File: config.mk
export PLATFORM = asap7
export DESIGN_NAME = glitch_detector
export DESIGN_NICKNAME = d
export VERILOG_FILES = /design/src/rtl/glitch_detector.sv
export SDC_FILE = /design/constraint.sdc
export NUM_CORES = 1
export LEC_CHECK = 0
export BUFFER_PORTS_ARGS = -buffer_cell BUFx4_ASAP7_75t_R
export CAP_MARGIN = 10
export CORE_MARGIN = 1
export CORE_UTILIZATION = 35
export CORNER = WC
export DETAILED_ROUTE_END_ITERATION = 12
export GPL_TIMING_DRIVEN = 0
export PLACE_DENSITY = 0.58
export SYNTH_ARGS = -nofsm -noshare
export SYNTH_HDL_FRONTEND = slang
export SYNTH_SLANG_ARGS = --single-unit
File: constraint.sdc
# times in ps, capacitances in fF
create_clock -name clk_i -period 500 [get_ports clk_i]
set_clock_uncertainty 20 [all_clocks]
set_input_delay 25 -clock clk_i [delete_from_list [all_inputs] [get_ports clk_i]]
set_output_delay 25 -clock clk_i [all_outputs]
set_load 10 [all_outputs]
File: src/rtl/glitch_detector.sv
// Measures high/low phase widths of an asynchronous signal in the CLK domain and flags short phases as glitches.
// Optional minimum-width tracking is enabled by defining GLITCH_DETECT_MINWIDTH_EN.
module glitch_detector #(
  parameter int WIDTH     = 24,
  parameter int MIN_PULSE = 8
) (
  input  logic             clk_i,
  input  logic             rst_i,
  input  logic             sig_in_i,
  input  logic             clr_i,
  output logic             width_valid_o,
  output logic [WIDTH-1:0] last_width_o,
  output logic             last_level_o,
  output logic             glitch_o,
  output logic [15:0]      glitch_cnt_o,
  output logic             stuck_o,
  output logic [WIDTH-1:0] min_width_o
);

  localparam logic [WIDTH-1:0] CNT_MAX     = {WIDTH{1'b1}};
  localparam logic [WIDTH-1:0] CNT_ONE     = {{(WIDTH-1){1'b0}}, 1'b1};
  localparam logic [WIDTH-1:0] MIN_PULSE_C = WIDTH'(MIN_PULSE);

  typedef enum logic [0:0] {
    ST_IDLE    = 1'b0,
    ST_MEASURE = 1'b1
  } state_e;

  state_e           state_q;
  logic             s1_q, s2_q, s3_q;
  logic             edge_s;
  logic             report_s;
  logic             glitch_s;
  logic [WIDTH-1:0] cnt_q, cnt_d;
  logic [15:0]      glitch_cnt_q, glitch_cnt_d;
  logic [15:0]      glitch_base_s;
  logic             width_valid_q;
  logic             glitch_q;
  logic             last_level_q;
  logic             stuck_q;
  logic [WIDTH-1:0] last_width_q;

  // Two-flop synchronizer plus history flop for edge detection.
  always_ff @(posedge clk_i) begin
    if (rst_i) begin
      s1_q <= 1'b0;
      s2_q <= 1'b0;
      s3_q <= 1'b0;
    end else begin
      s1_q <= sig_in_i;
      s2_q <= s1_q;
      s3_q <= s2_q;
    end
  end

  assign edge_s   = s2_q ^ s3_q;
  assign report_s = (state_q == ST_MEASURE) && edge_s;
  assign glitch_s = report_s && (cnt_q < MIN_PULSE_C);

  // Phase counter next state: restart on every edge, saturate at all-ones.
  always_comb begin
    cnt_d = cnt_q;
    if (edge_s) begin
      cnt_d = CNT_ONE;
    end else if (cnt_q != CNT_MAX) begin
      cnt_d = cnt_q + CNT_ONE;
    end else begin
      cnt_d = CNT_MAX;
    end
  end

  // Glitch counter next state: a clear takes effect before a coincident glitch is counted.
  always_comb begin
    glitch_base_s = clr_i ? 16'h0000 : glitch_cnt_q;
    glitch_cnt_d  = glitch_base_s;
    if (glitch_s && (glitch_base_s != 16'hFFFF)) begin
      glitch_cnt_d = glitch_base_s + 16'h0001;
    end else begin
      glitch_cnt_d = glitch_base_s;
    end
  end

  // Measurement FSM with registered report strobes and status.
  always_ff @(posedge clk_i) begin
    if (rst_i) begin
      state_q       <= ST_IDLE;
      cnt_q         <= {WIDTH{1'b0}};
      glitch_cnt_q  <= 16'h0000;
      width_valid_q <= 1'b0;
      glitch_q      <= 1'b0;
      last_width_q  <= {WIDTH{1'b0}};
      last_level_q  <= 1'b0;
      stuck_q       <= 1'b0;
    end else begin
      cnt_q         <= cnt_d;
      glitch_cnt_q  <= glitch_cnt_d;
      width_valid_q <= 1'b0;
      glitch_q      <= 1'b0;
      case (state_q)
        ST_IDLE: begin
          // The first phase after arming is partial, so it is never reported.
          if (edge_s) begin
            state_q <= ST_MEASURE;
            stuck_q <= 1'b0;
          end else begin
            state_q <= ST_IDLE;
          end
        end
        ST_MEASURE: begin
          if (report_s) begin
            last_width_q  <= cnt_q;
            last_level_q  <= s3_q;
            width_valid_q <= 1'b1;
            glitch_q      <= glitch_s;
          end else if (cnt_q == CNT_MAX) begin
            stuck_q <= 1'b1;
            state_q <= ST_IDLE;
          end else begin
            state_q <= ST_MEASURE;
          end
        end
        default: begin
          state_q <= ST_IDLE;
        end
      endcase
    end
  end

`ifdef GLITCH_DETECT_MINWIDTH_EN
  logic [WIDTH-1:0] min_width_q, min_width_d;
  logic [WIDTH-1:0] min_base_s;

  // Running minimum of reported widths; a clear restarts it before a coincident report.
  always_comb begin
    min_base_s  = clr_i ? CNT_MAX : min_width_q;
    min_width_d = min_base_s;
    if (report_s && (cnt_q < min_base_s)) begin
      min_width_d = cnt_q;
    end else begin
      min_width_d = min_base_s;
    end
  end

  // Minimum-width register.
  always_ff @(posedge clk_i) begin
    if (rst_i) begin
      min_width_q <= CNT_MAX;
    end else begin
      min_width_q <= min_width_d;
    end
  end

  assign min_width_o = min_width_q;
`else
  assign min_width_o = CNT_MAX;
`endif

  assign width_valid_o = width_valid_q;
  assign last_width_o  = last_width_q;
  assign last_level_o  = last_level_q;
  assign glitch_o      = glitch_q;
  assign glitch_cnt_o  = glitch_cnt_q;
  assign stuck_o       = stuck_q;

endmodule
# --- Word level (Yosys, flattened, before mapping) ---
# Cells that the tools add are included.
totals:
  ff_bits: 72
  output_inout_bits: 68
  wordCells: 45
classes:
  add_sub_neg: 2
  n_lt_le_gt_ge: 1
  eq_ne: 6
  muxes: 13
  bitwise_logic: 3
  reduce_logical: 8
ops:
  columns: ["cell", "count"]
  rows:
  - ["$mux W16", 2]
  - ["$add A24 B1 Y24 const B", 1]
  - ["$eq A24 B24 Y1 const B", 1]
  - ["$lt A24 B4 Y1 const B", 1]
  - ["$mux W24", 1]
  - ["$ne A24 B24 Y1 const B", 1]
  - ["$add A16 B1 Y16 const B", 1]
  - ["$ne A16 B16 Y1 const B", 1]
  - ["$mux W1", 8]
  - ["$ne A2 B2 Y1 const B", 2]
  - ["$pmux W1 S2", 2]
  - ["$reduce_or A2 Y1", 2]
  - ["$logic_and A1 B1 Y1", 3]
  - ["$reduce_and A3 Y1", 1]
  - ["$reduce_or A3 Y1", 1]
  - ["$ne A2 B1 Y1 const B", 1]
  - ["$not A1 Y1", 2]
  - ["$reduce_and A2 Y1", 1]
  - ["$xor A1 B1 Y1", 1]

# --- Longest topological paths before layout ---
# Gate-level depths: netlist of the first run.
logic_depth:
  word_depth: 5
  depth_mapped: 8
  ltp_nobuf: 5

# --- Worst setup path after synthesis of the first run ---
# No wires, ideal clock.
synth_path:
  path_kind: "register to register"
  from: "reg cnt_q[0]"
  to: "reg cnt_q[2]"
  setup_time_ps: 28.1
  arrival_time_ps: 451.0
  required_time_ps: 451.9
  setup_slack_ps: 0.9
  stages_incl_launch_ff: 8
  n_path_buf: 2
  cell_sequence: "DFFHQNx1 > OR4x1 > OR4x1 > BUFx3 > NOR2x1 > BUFx2 > AO21x1 > AND2x2"
synth_via:
  elab_chain_len: 2
synth_rtl:
  columns: ["element", "line", "text"]
  rows:
  - ["start, declared", "34", "logic [WIDTH-1:0] cnt_q, cnt_d;"]
  - ["start signal, assigned", "87", "cnt_q <= {WIDTH{1'b0}};"]
  - ["start signal, assigned", "95", "cnt_q <= cnt_d;"]
  - ["$add A24 B1 Y24 or $ne A24 B24 Y1 (tied branches)", "66, 65", null]
  - ["$mux W24 (*)", "65", "end else if (cnt_q != CNT_MAX) begin"]
# Every way passes the cells marked *; elsewhere a longest branch is shown, timed or not.
# A chain may end at the register's enable or synchronous reset.

# --- Final worst setup path of the first run ---
layout_path:
  from: "reg glitch_cnt_q[0] (netlist: glitch_cnt_o[0])"
  to: "reg glitch_cnt_q[3] (netlist: glitch_cnt_o[3])"
layout_via:
  elab_chain_len: 4
layout_rtl:
  columns: ["element", "line", "text"]
  rows:
  - ["start, declared", "35", "logic [15:0] glitch_cnt_q, glitch_cnt_d;"]
  - ["start signal, assigned", "96", "glitch_cnt_q <= glitch_cnt_d;"]
  - ["$mux W16 (*)", "74", "glitch_base_s = clr_i ? 16'h0000 : glitch_cnt_q;"]
  - ["branches (longest 2 deep; another with $add A16 B1 Y16)", null, null]
  - ["$mux W16 (*)", "76", "if (glitch_s && (glitch_base_s != 16'hFFFF)) begin"]
# Every way passes the cells marked *.

==> results of run 1 <==
==> state kept, by name, summed over array words and instances (netlist names) <==
register and flops:
state_q 1, s1_q 1, cnt_q 24, width_valid_o 1
glitch_o 1, glitch_cnt_o 16, s2_q 1, s3_q 1
last_width_o 24, stuck_o 1, last_level_o 1
==> Yosys cell counts (4+ instances only) <==
master	number
AND4x1_ASAP7_75t_R	7
DFFHQNx1_ASAP7_75t_R	72
AOI21x1_ASAP7_75t_R	4
OR5x1_ASAP7_75t_R	11
AO21x1_ASAP7_75t_R	18
AND2x2_ASAP7_75t_R	14
AND3x1_ASAP7_75t_R	11
NOR2x1_ASAP7_75t_R	16
XOR2x2_ASAP7_75t_R	9
INVx1_ASAP7_75t_R	64
OA211x2_ASAP7_75t_R	30
OA21x2_ASAP7_75t_R	27
OAI21x1_ASAP7_75t_R	10
BUFx2_ASAP7_75t_R	68
OR3x1_ASAP7_75t_R	20
XNOR2x2_ASAP7_75t_R	9
OR2x2_ASAP7_75t_R	7
OR4x1_ASAP7_75t_R	13
NAND2x1_ASAP7_75t_R	19
==> cells by family (layout without fill, tap and decap cells) <==
kind of cell	count (synthesis)	after routing	synth area share [%]
AND/OR/NAND/NOR	127	127	22.5
XOR/XNOR	18	18	5.28
other	1	24	0.0800
buffers and inverters	136	218	15.0
flip-flops	72	72	38.4
AO/OA/AOI/OAI	94	94	18.7
==> timing repair <==
action                                 in CTS  in global routing
gates resized for setup                     3                  3
endpoints found under the hold margin      10                  1
setup buffers                              14                  0
hold buffers                                6                  1
setup endpoints to repair                  31                 11
pin swaps                                   4                  0
==> power by group <==
group	leakage (nW)	switching, W	internal [W]	total [W]
registers	183	0.00000104	0.000137	0.000138
logic	829	0.0000266	0.0000129	0.0000403
clock network	31.5	0.0000462	0.0000499	0.0000961
==> how the worst max path moves through the flow <==
stage / start / to / slack (ps)
after floorplan: cnt_q[0] / cnt_q[2] / 0.9
after CTS: cnt_q[6] / cnt_q[2] / 2
after global routing: glitch_cnt_o[0] / glitch_cnt_o[6] / 0.4
after detailed placement: cnt_q[0] / cnt_q[2] / -64
after global placement: cnt_q[0] / cnt_q[11] / -61
final: glitch_cnt_o[0] / glitch_cnt_o[3] / 12
==> per-stage QoR <==
| step | total power [W] | hold WS (ps) |
|---|---|---|
| 2_1_floorplan | 0.000176 | 14.6 |
| 3_3_place_gp | 0.000182 | 53.2 |
| 3_5_place_dp | 0.000182 | 52.2 |
| 4_1_cts | 0.000276 | 1.99 |
| 5_1_grt | 0.000283 | 11.5 |
| 6_report | 0.000275 | 17.8 |
==> layout make-up <==
class | count | area [µm²] | area share (%)
Multi-Input combinational cell | 239 | 25.5 | 38.2
Sequential cell | 72 | 21.0 | 31.5
Timing Repair Buffer | 68 | 6.47 | 9.72
Buffer | 71 | 5.41 | 8.12
Inverter | 64 | 2.80 | 4.20
Tap cell | 90 | 2.62 | 3.94
Clock buffer | 14 | 1.72 | 2.58
Tie cell | 24 | 1.05 | 1.58
Clock inverter | 1 | 0.0729 | 0.109
==> critical path, cell delays in order, from the launching register on <==
cell and delay, ps:
DFFHQNx1_ASAP7_75t_R 85, BUFx6f_ASAP7_75t_R 37, OR5x2_ASAP7_75t_R 95, OR4x1_ASAP7_75t_R 82, NAND3x2_ASAP7_75t_R 38, BUFx6f_ASAP7_75t_R 32, OAI22x1_ASAP7_75t_R 14, OA211x2_ASAP7_75t_R 56
BUFx2_ASAP7_75t_R 30
==> metal layers <==
layer / part of all wire [%] / global-route usage (%) / wire length (µm)
M6: 0 / 0 / 0
M2: 42 / 14.9 / 465
M5: 3.6 / 2.77 / 40
M3: 47 / 12.8 / 527
M4: 6.9 / 2.19 / 77
M7: 0 / 0 / 0
==> results.py, run 1 <==
metrics = {
    "hold_path": {
        "min-delay-path-class": "input port to flip-flop",
        "timing.hold.worst_endpoint": "glitch_cnt_o[10]",
        "hold_depth": 5,
        "worst_hold_startpoint": "clr_i",
    },
    "final_layout": {
        "layout_commonest_cell": "BUFx2_ASAP7_75t_R",
        "antennaDiodeCount": 0,
        "post_layout_nonfiller_instances": 643,
        "layout-drive-gt1-share_pct": 46.5,
        "area_delta_synth_final_pct": 21.9,
        "stdcell_area_um2": 66.6,
        "total_nets_final": 553,
        "final_util_pct": 44.2,
        "filler_cell_count": 818,
        "layout.cells.most_common_list": "85 x BUFx2_ASAP7_75t_R, 72 x DFFHQNx1_ASAP7_75t_R, 64 x INVx1_ASAP7_75t_R",
    },
    "global_routing": {
        "global_route.usage.total_pct": 6.67,
        "grt_pass1_wl_mm": 1.79,
        "grt_pass1_vias": 3729,
        "grt_start_max_net_pins": 12,
        "grt.overflow.total": 0,
    },
    "sta": {
        "setup_violation_total_in_the_final_timing_report": 0,
        "timing.final.max_slew_violations": 0,
        "final.setup.worst_slack_ps": 11.6,
        "worst_slew_margin_rel_pct": 64.2,
        "timing.final.crit_share_pct": 97.7,
        "finalHoldViolCount": 0,
        "grt_setup_unrepaired": "false",
        "min_period_ps": 488,
        "fmax_mhz": 2050,
        "max_slew.worst_pin.slew_ps": 115,
        "fin_setup_tns_ps": 0,
    },
    "place": {
        "dp_worst_setup_slack_ps": -64.2,
        "place.gp.congestion": 0.528,
        "detailed_place_hpwl_um": 819,
        "buffer_ports.inserted": 47,
        "cell_area_placed_um2": 63.1,
        "post-place-cells": 608,
    },
    "routing": {
        "vias": 3984,
        "route.final.wire_length_mm": 1.11,
        "drt_iter0_drc": 63,
        "drt_first_pass_iters": 4,
        "antenna_violating_nets_left": 0,
        "detail_route.vias_per_cell": 6.20,
        "avgRoutedWirePerCell_um": 1.73,
        "post-route-drc-count": 0,
    },
    "floorplan": {
        "initial_utilization_pct": 36.2,
        "boundaryPins": 72,
        "num_rows": 45,
        "vertical_die_dimension_um": 14.5,
        "dieArea_um2": 210,
        "die_x_um": 14.5,
        "core_region_area_um2": 151,
    },
    "logic_synthesis": {
        "yosys.area.top_type_share_pct": 38.4,
        "synth_sequential_area_ratio_pct": 38.4,
        "synth_seq_cells": 72,
        "synth_ff_type": "DFFHQNx1_ASAP7_75t_R",
        "netlist_top_cells_area": "DFFHQNx1_ASAP7_75t_R 38%, BUFx2_ASAP7_75t_R 9.1%, OA211x2_ASAP7_75t_R 6.4%, INVx1_ASAP7_75t_R 5.1%, OA21x2_ASAP7_75t_R 5.0%",
        "synth_cell_type_count": 33,
        "postSynthCellCount": 448,
        "ys_warn_count": 1,
        "synth_area_per_cell_um2": 0.122,
        "synth.cell_area_um2": 54.6,
        "synth.largest_area_cell": "DFFHQNx1_ASAP7_75t_R",
        "async_reset_ff_share_pct": 0,
    },
    "job": {
        "max_cap_viol_count": 0,
    },
    "power_and_ir_drop": {
        "power-per-cell-area_nw_per_um2": 4120,
        "vdd_ir_drop_max_mv": 1.28,
        "p_leak_nw": 1040,
    },
    "cts": {
        "clock_tree_from_tritoncts": "built",
        "h-tree-depth": 3,
        "numCtsBuffers": 9,
        "root_buffer": "BUFx4_ASAP7_75t_R",
        "clk-insertion-delay-late_ps": 93,
        "ctsLongestPathBuffers": 2,
        "cts.clk_slew.worst_paths_ps": 36,
        "cts.sink_count": 72,
    },
    "critical_path": {
        "worst-r2r-setup-slack_ps": 12,
        "critical_path_peak_fanout": 7,
        "regToRegStartpoint": "glitch_cnt_o[0]",
        "reg_to_reg_end": "glitch_cnt_o[3]",
        "worst_r2r_path_depth": 8,
        "cp.required_ps": 576,
        "critPathKind": "flip-flop to flip-flop",
        "crit_path_end_kind": "flip-flop",
        "crit_arrival_ps": 564,
        "worst_setup_path_start_kind": "flip-flop",
    },
    "status": {
        "outcome": "finished clean",
    },
}
No activity file was read; power rests on OpenSTA's default activity.
==> inputs of run 2 (changes only) <==
--- a/config.mk
+++ b/config.mk
@@ -5,14 +5,16 @@
 export SDC_FILE = /design/constraint.sdc
 export NUM_CORES = 1
 export LEC_CHECK = 0
+export ABC_AREA = 1
 export BUFFER_PORTS_ARGS = -buffer_cell BUFx4_ASAP7_75t_R
 export CAP_MARGIN = 10
 export CORE_MARGIN = 1
 export CORE_UTILIZATION = 35
 export CORNER = WC
 export DETAILED_ROUTE_END_ITERATION = 12
+export GPL_ROUTABILITY_DRIVEN = 0
 export GPL_TIMING_DRIVEN = 0
-export PLACE_DENSITY = 0.58
+export PLACE_DENSITY = 0.57
 export SYNTH_ARGS = -nofsm -noshare
 export SYNTH_HDL_FRONTEND = slang
 export SYNTH_SLANG_ARGS = --single-unit
==> run 2 against run 1 <==
  * Via count grew 7.0%
  * Worst hold slack lost 11 ps
  * Die area grew 16%
  * Critical path depth shrank 1
  * Routed wire length grew 10%
  * First-iteration DRC count grew 6.3%
==> results.py, run 2 <==
metrics = {
    "global_routing": {
        "grt.overflow.total": 0,
        "grt_start_max_net_pins": 13,
        "global_route.usage.total_pct": 6.37,
        "grt_pass1_wl_mm": 1.99,
        "grt_pass1_vias": 4190,
    },
    "status": {
        "outcome": "finished clean",
    },
    "cts": {
        "clk-insertion-delay-late_ps": 94,
        "cts.sink_count": 72,
        "root_buffer": "BUFx4_ASAP7_75t_R",
        "clock_tree_from_tritoncts": "built",
        "numCtsBuffers": 9,
        "ctsLongestPathBuffers": 2,
        "cts.clk_slew.worst_paths_ps": 37,
        "h-tree-depth": 3,
    },
    "floorplan": {
        "initial_utilization_pct": 35.4,
        "num_rows": 50,
        "die_x_um": 15.6,
        "core_region_area_um2": 184,
        "vertical_die_dimension_um": 15.6,
        "boundaryPins": 72,
        "dieArea_um2": 245,
    },
    "logic_synthesis": {
        "synth.largest_area_cell": "DFFHQNx1_ASAP7_75t_R",
        "synth_cell_type_count": 28,
        "synth_ff_type": "DFFHQNx1_ASAP7_75t_R",
        "synth_sequential_area_ratio_pct": 32.2,
        "postSynthCellCount": 542,
        "netlist_top_cells_area": "DFFHQNx1_ASAP7_75t_R 32%, NAND2x1_ASAP7_75t_R 9.9%, NOR2x1_ASAP7_75t_R 7.7%, OA21x2_ASAP7_75t_R 6.9%, AOI21x1_ASAP7_75t_R 6.4%",
        "yosys.area.top_type_share_pct": 32.2,
        "synthMostInstantiatedCell": "INVx1_ASAP7_75t_R",
        "yosys-top-cells-count": "83 x INVx1_ASAP7_75t_R, 74 x NAND2x1_ASAP7_75t_R, 72 x DFFHQNx1_ASAP7_75t_R",
        "synth_area_per_cell_um2": 0.120,
        "synth_seq_cells": 72,
        "ys_warn_count": 1,
        "synth.cell_area_um2": 65.1,
        "async_reset_ff_share_pct": 0,
    },
    "routing": {
        "route.final.wire_length_mm": 1.23,
        "avgRoutedWirePerCell_um": 1.67,
        "detail_route.vias_per_cell": 5.81,
        "drt_first_pass_iters": 2,
        "drt_iter0_drc": 67,
        "vias": 4261,
        "antenna_violating_nets_left": 0,
        "post-route-drc-count": 0,
    },
    "critical_path": {
        "crit_path_cell_trace": "NOR2x1 -> NAND2x1 -> NOR2x2 -> NAND2x2 -> NOR2x2 -> BUFx2 -> OA21x2",
        "worst_setup_path_start_kind": "flip-flop",
        "crit_path_end_kind": "flip-flop",
        "critical-path-top-cell-by-count": "NOR2x2_ASAP7_75t_R",
        "critPathKind": "flip-flop to flip-flop",
        "crit_path_max_delay_family": "simple AND/OR/NAND/NOR gates",
        "critical_path_peak_fanout": 10,
        "crit_arrival_ps": 547,
        "cp_num_buf_inv": 1,
        "critPathMaxStageDelay_ps": 113,
        "cp.required_ps": 569,
        "cp_slowest_cell": "DFFHQNx1_ASAP7_75t_R",
    },
    "final_layout": {
        "stdcell_area_um2": 75.9,
        "filler_cell_count": 938,
        "layout.cells.most_common_list": "83 x INVx1_ASAP7_75t_R, 74 x NAND2x1_ASAP7_75t_R, 72 x DFFHQNx1_ASAP7_75t_R",
        "antennaDiodeCount": 0,
        "final_util_pct": 41.3,
        "layout_commonest_cell": "INVx1_ASAP7_75t_R",
        "area_delta_synth_final_pct": 16.6,
        "total_nets_final": 632,
        "layout-drive-gt1-share_pct": 33.8,
    },
    "place": {
        "buffer_ports.inserted": 45,
        "cell_area_placed_um2": 73.6,
        "detailed_place_hpwl_um": 964,
    },
    "sta": {
        "worst_slew_margin_rel_pct": 45.4,
        "min_period_ps": 477,
        "setup_violation_total_in_the_final_timing_report": 0,
        "fmax_mhz": 2090,
        "max_slew.worst_pin.slew_ps": 175,
        "fin_setup_tns_ps": 0,
        "timing.final.max_slew_violations": 0,
        "grt_setup_unrepaired": "false",
        "timing.final.crit_share_pct": 95.5,
        "finalHoldViolCount": 0,
    },
    "power_and_ir_drop": {
        "power.share.combinational_pct": 14.0,
        "intPower_w": 0.000195,
        "power-per-cell-area_nw_per_um2": 3580,
        "power.switching_w": 0.0000763,
        "clockPowerShare_pct": 35.0,
        "p_leak_nw": 1060,
        "seq_power_share_pct": 50.9,
        "power_switching_share_pct": 28.0,
        "vdd_ir_drop_max_mv": 1.62,
    },
    "job": {
        "max_cap_viol_count": 0,
    },
    "hold_path": {
        "min-delay-path-class": "input port to flip-flop",
    },
}
==> run 2: changes by cell type in the layout (fill, tap and decap cells not counted), sizes merged, moves of 17 or more <==
cell	delta
AOI21	+32
BUF	-42
INV	+25
NAND2	+58
NOR2	+53
OA21	+17
OA211	-29
OR3	-17
==> run 2: worst paths after layout <==
kind / from / to / slack (ps) / cells past startpoint
worst max register to register: cnt_q[0] / cnt_q[9] / 23 / 7
worst max-delay path: cnt_q[0] / cnt_q[9] / 23 / 7
worst min register to register: s1_q / s2_q / 47 / 1
worst min-delay path: rst_i / stuck_o / 7 / 5
==> run 2: timing repair <==
action | CTS | global route
resized for setup | 0 | 0
hold endpoints to repair | 15 | 1
hold buffers | 6 | 1
setup buffers | 0 | 0
==> run 2: per-stage QoR <==
stage | total power (W) | instances | hold WS (ps) | setup WS (ps)
after floorplan | 0.000176 | 565 | 16.0 | 10.1
after global placement | 0.000181 | 710 | 53.6 | 30.2
after detailed placement | 0.000181 | 710 | 53.5 | 29.8
after CTS | 0.000274 | 732 | 2.23 | 23.0
after global routing | 0.000280 | 733 | 2.66 | 6.46
final | 0.000272 | 733 | 6.85 | 22.6
==> run 2: final cells by class <==
| class | instances | area, µm² | share of cell area, % |
|---|---|---|---|
| multi-input combinational | 336 | 36.3 | 47.9 |
| tie | 24 | 1.05 | 1.38 |
| timing repair buffer | 52 | 5.10 | 6.72 |
| sequential | 72 | 21.0 | 27.6 |
| inverter | 87 | 3.89 | 5.13 |
| buffer | 46 | 3.83 | 5.05 |
| clock buffer | 13 | 1.56 | 2.05 |
| tap | 100 | 2.92 | 3.84 |
| clock inverter | 3 | 0.248 | 0.326 |
==> run 2: cell families after synthesis <==
family                    after synthesis  synth area share (%)
buffers and inverters                 133                  11.9
AOI/OAI and AO/OA                     118                  19.6
xor gates and xnor gates               21                  5.17
other                                   1                0.0672
DFF                                    72                  32.2
and+or+nand+nor                       197                  31.0
==> run 2: power by group through the flow <==
| stage | Clock, W | Sequential (W) | Combinational (W) |
|---|---|---|---|
| 2_1_floorplan | 0 | 0.000144 | 0.0000326 |
| 3_3_place_gp | 0 | 0.000144 | 0.0000373 |
| 3_5_place_dp | 0 | 0.000144 | 0.0000375 |
| 4_1_cts | 0.0000975 | 0.000138 | 0.0000383 |
| 5_1_grt | 0.000102 | 0.000138 | 0.0000396 |
| 6_report | 0.0000953 | 0.000138 | 0.0000382 |
==> run 2: worst min-delay path: cells and delay by family <==
kind / cells / cell delay [ps]
and+or+nand+nor: 1 / 28
AOI/OAI and AO/OA: 1 / 16
buffers and inverters: 3 / 74
==> run 2: layer usage <==
metal	part of all wire (%)	wire, µm	vias up	track usage, %
M5	3.4	42	0	1.71
M6	0	0	0	0
M1	-	-	1799	-
M2	41	499	2285	13.5
M4	5.0	61	53	2.32
M3	51	622	124	13.4
M7	0	0	-	0
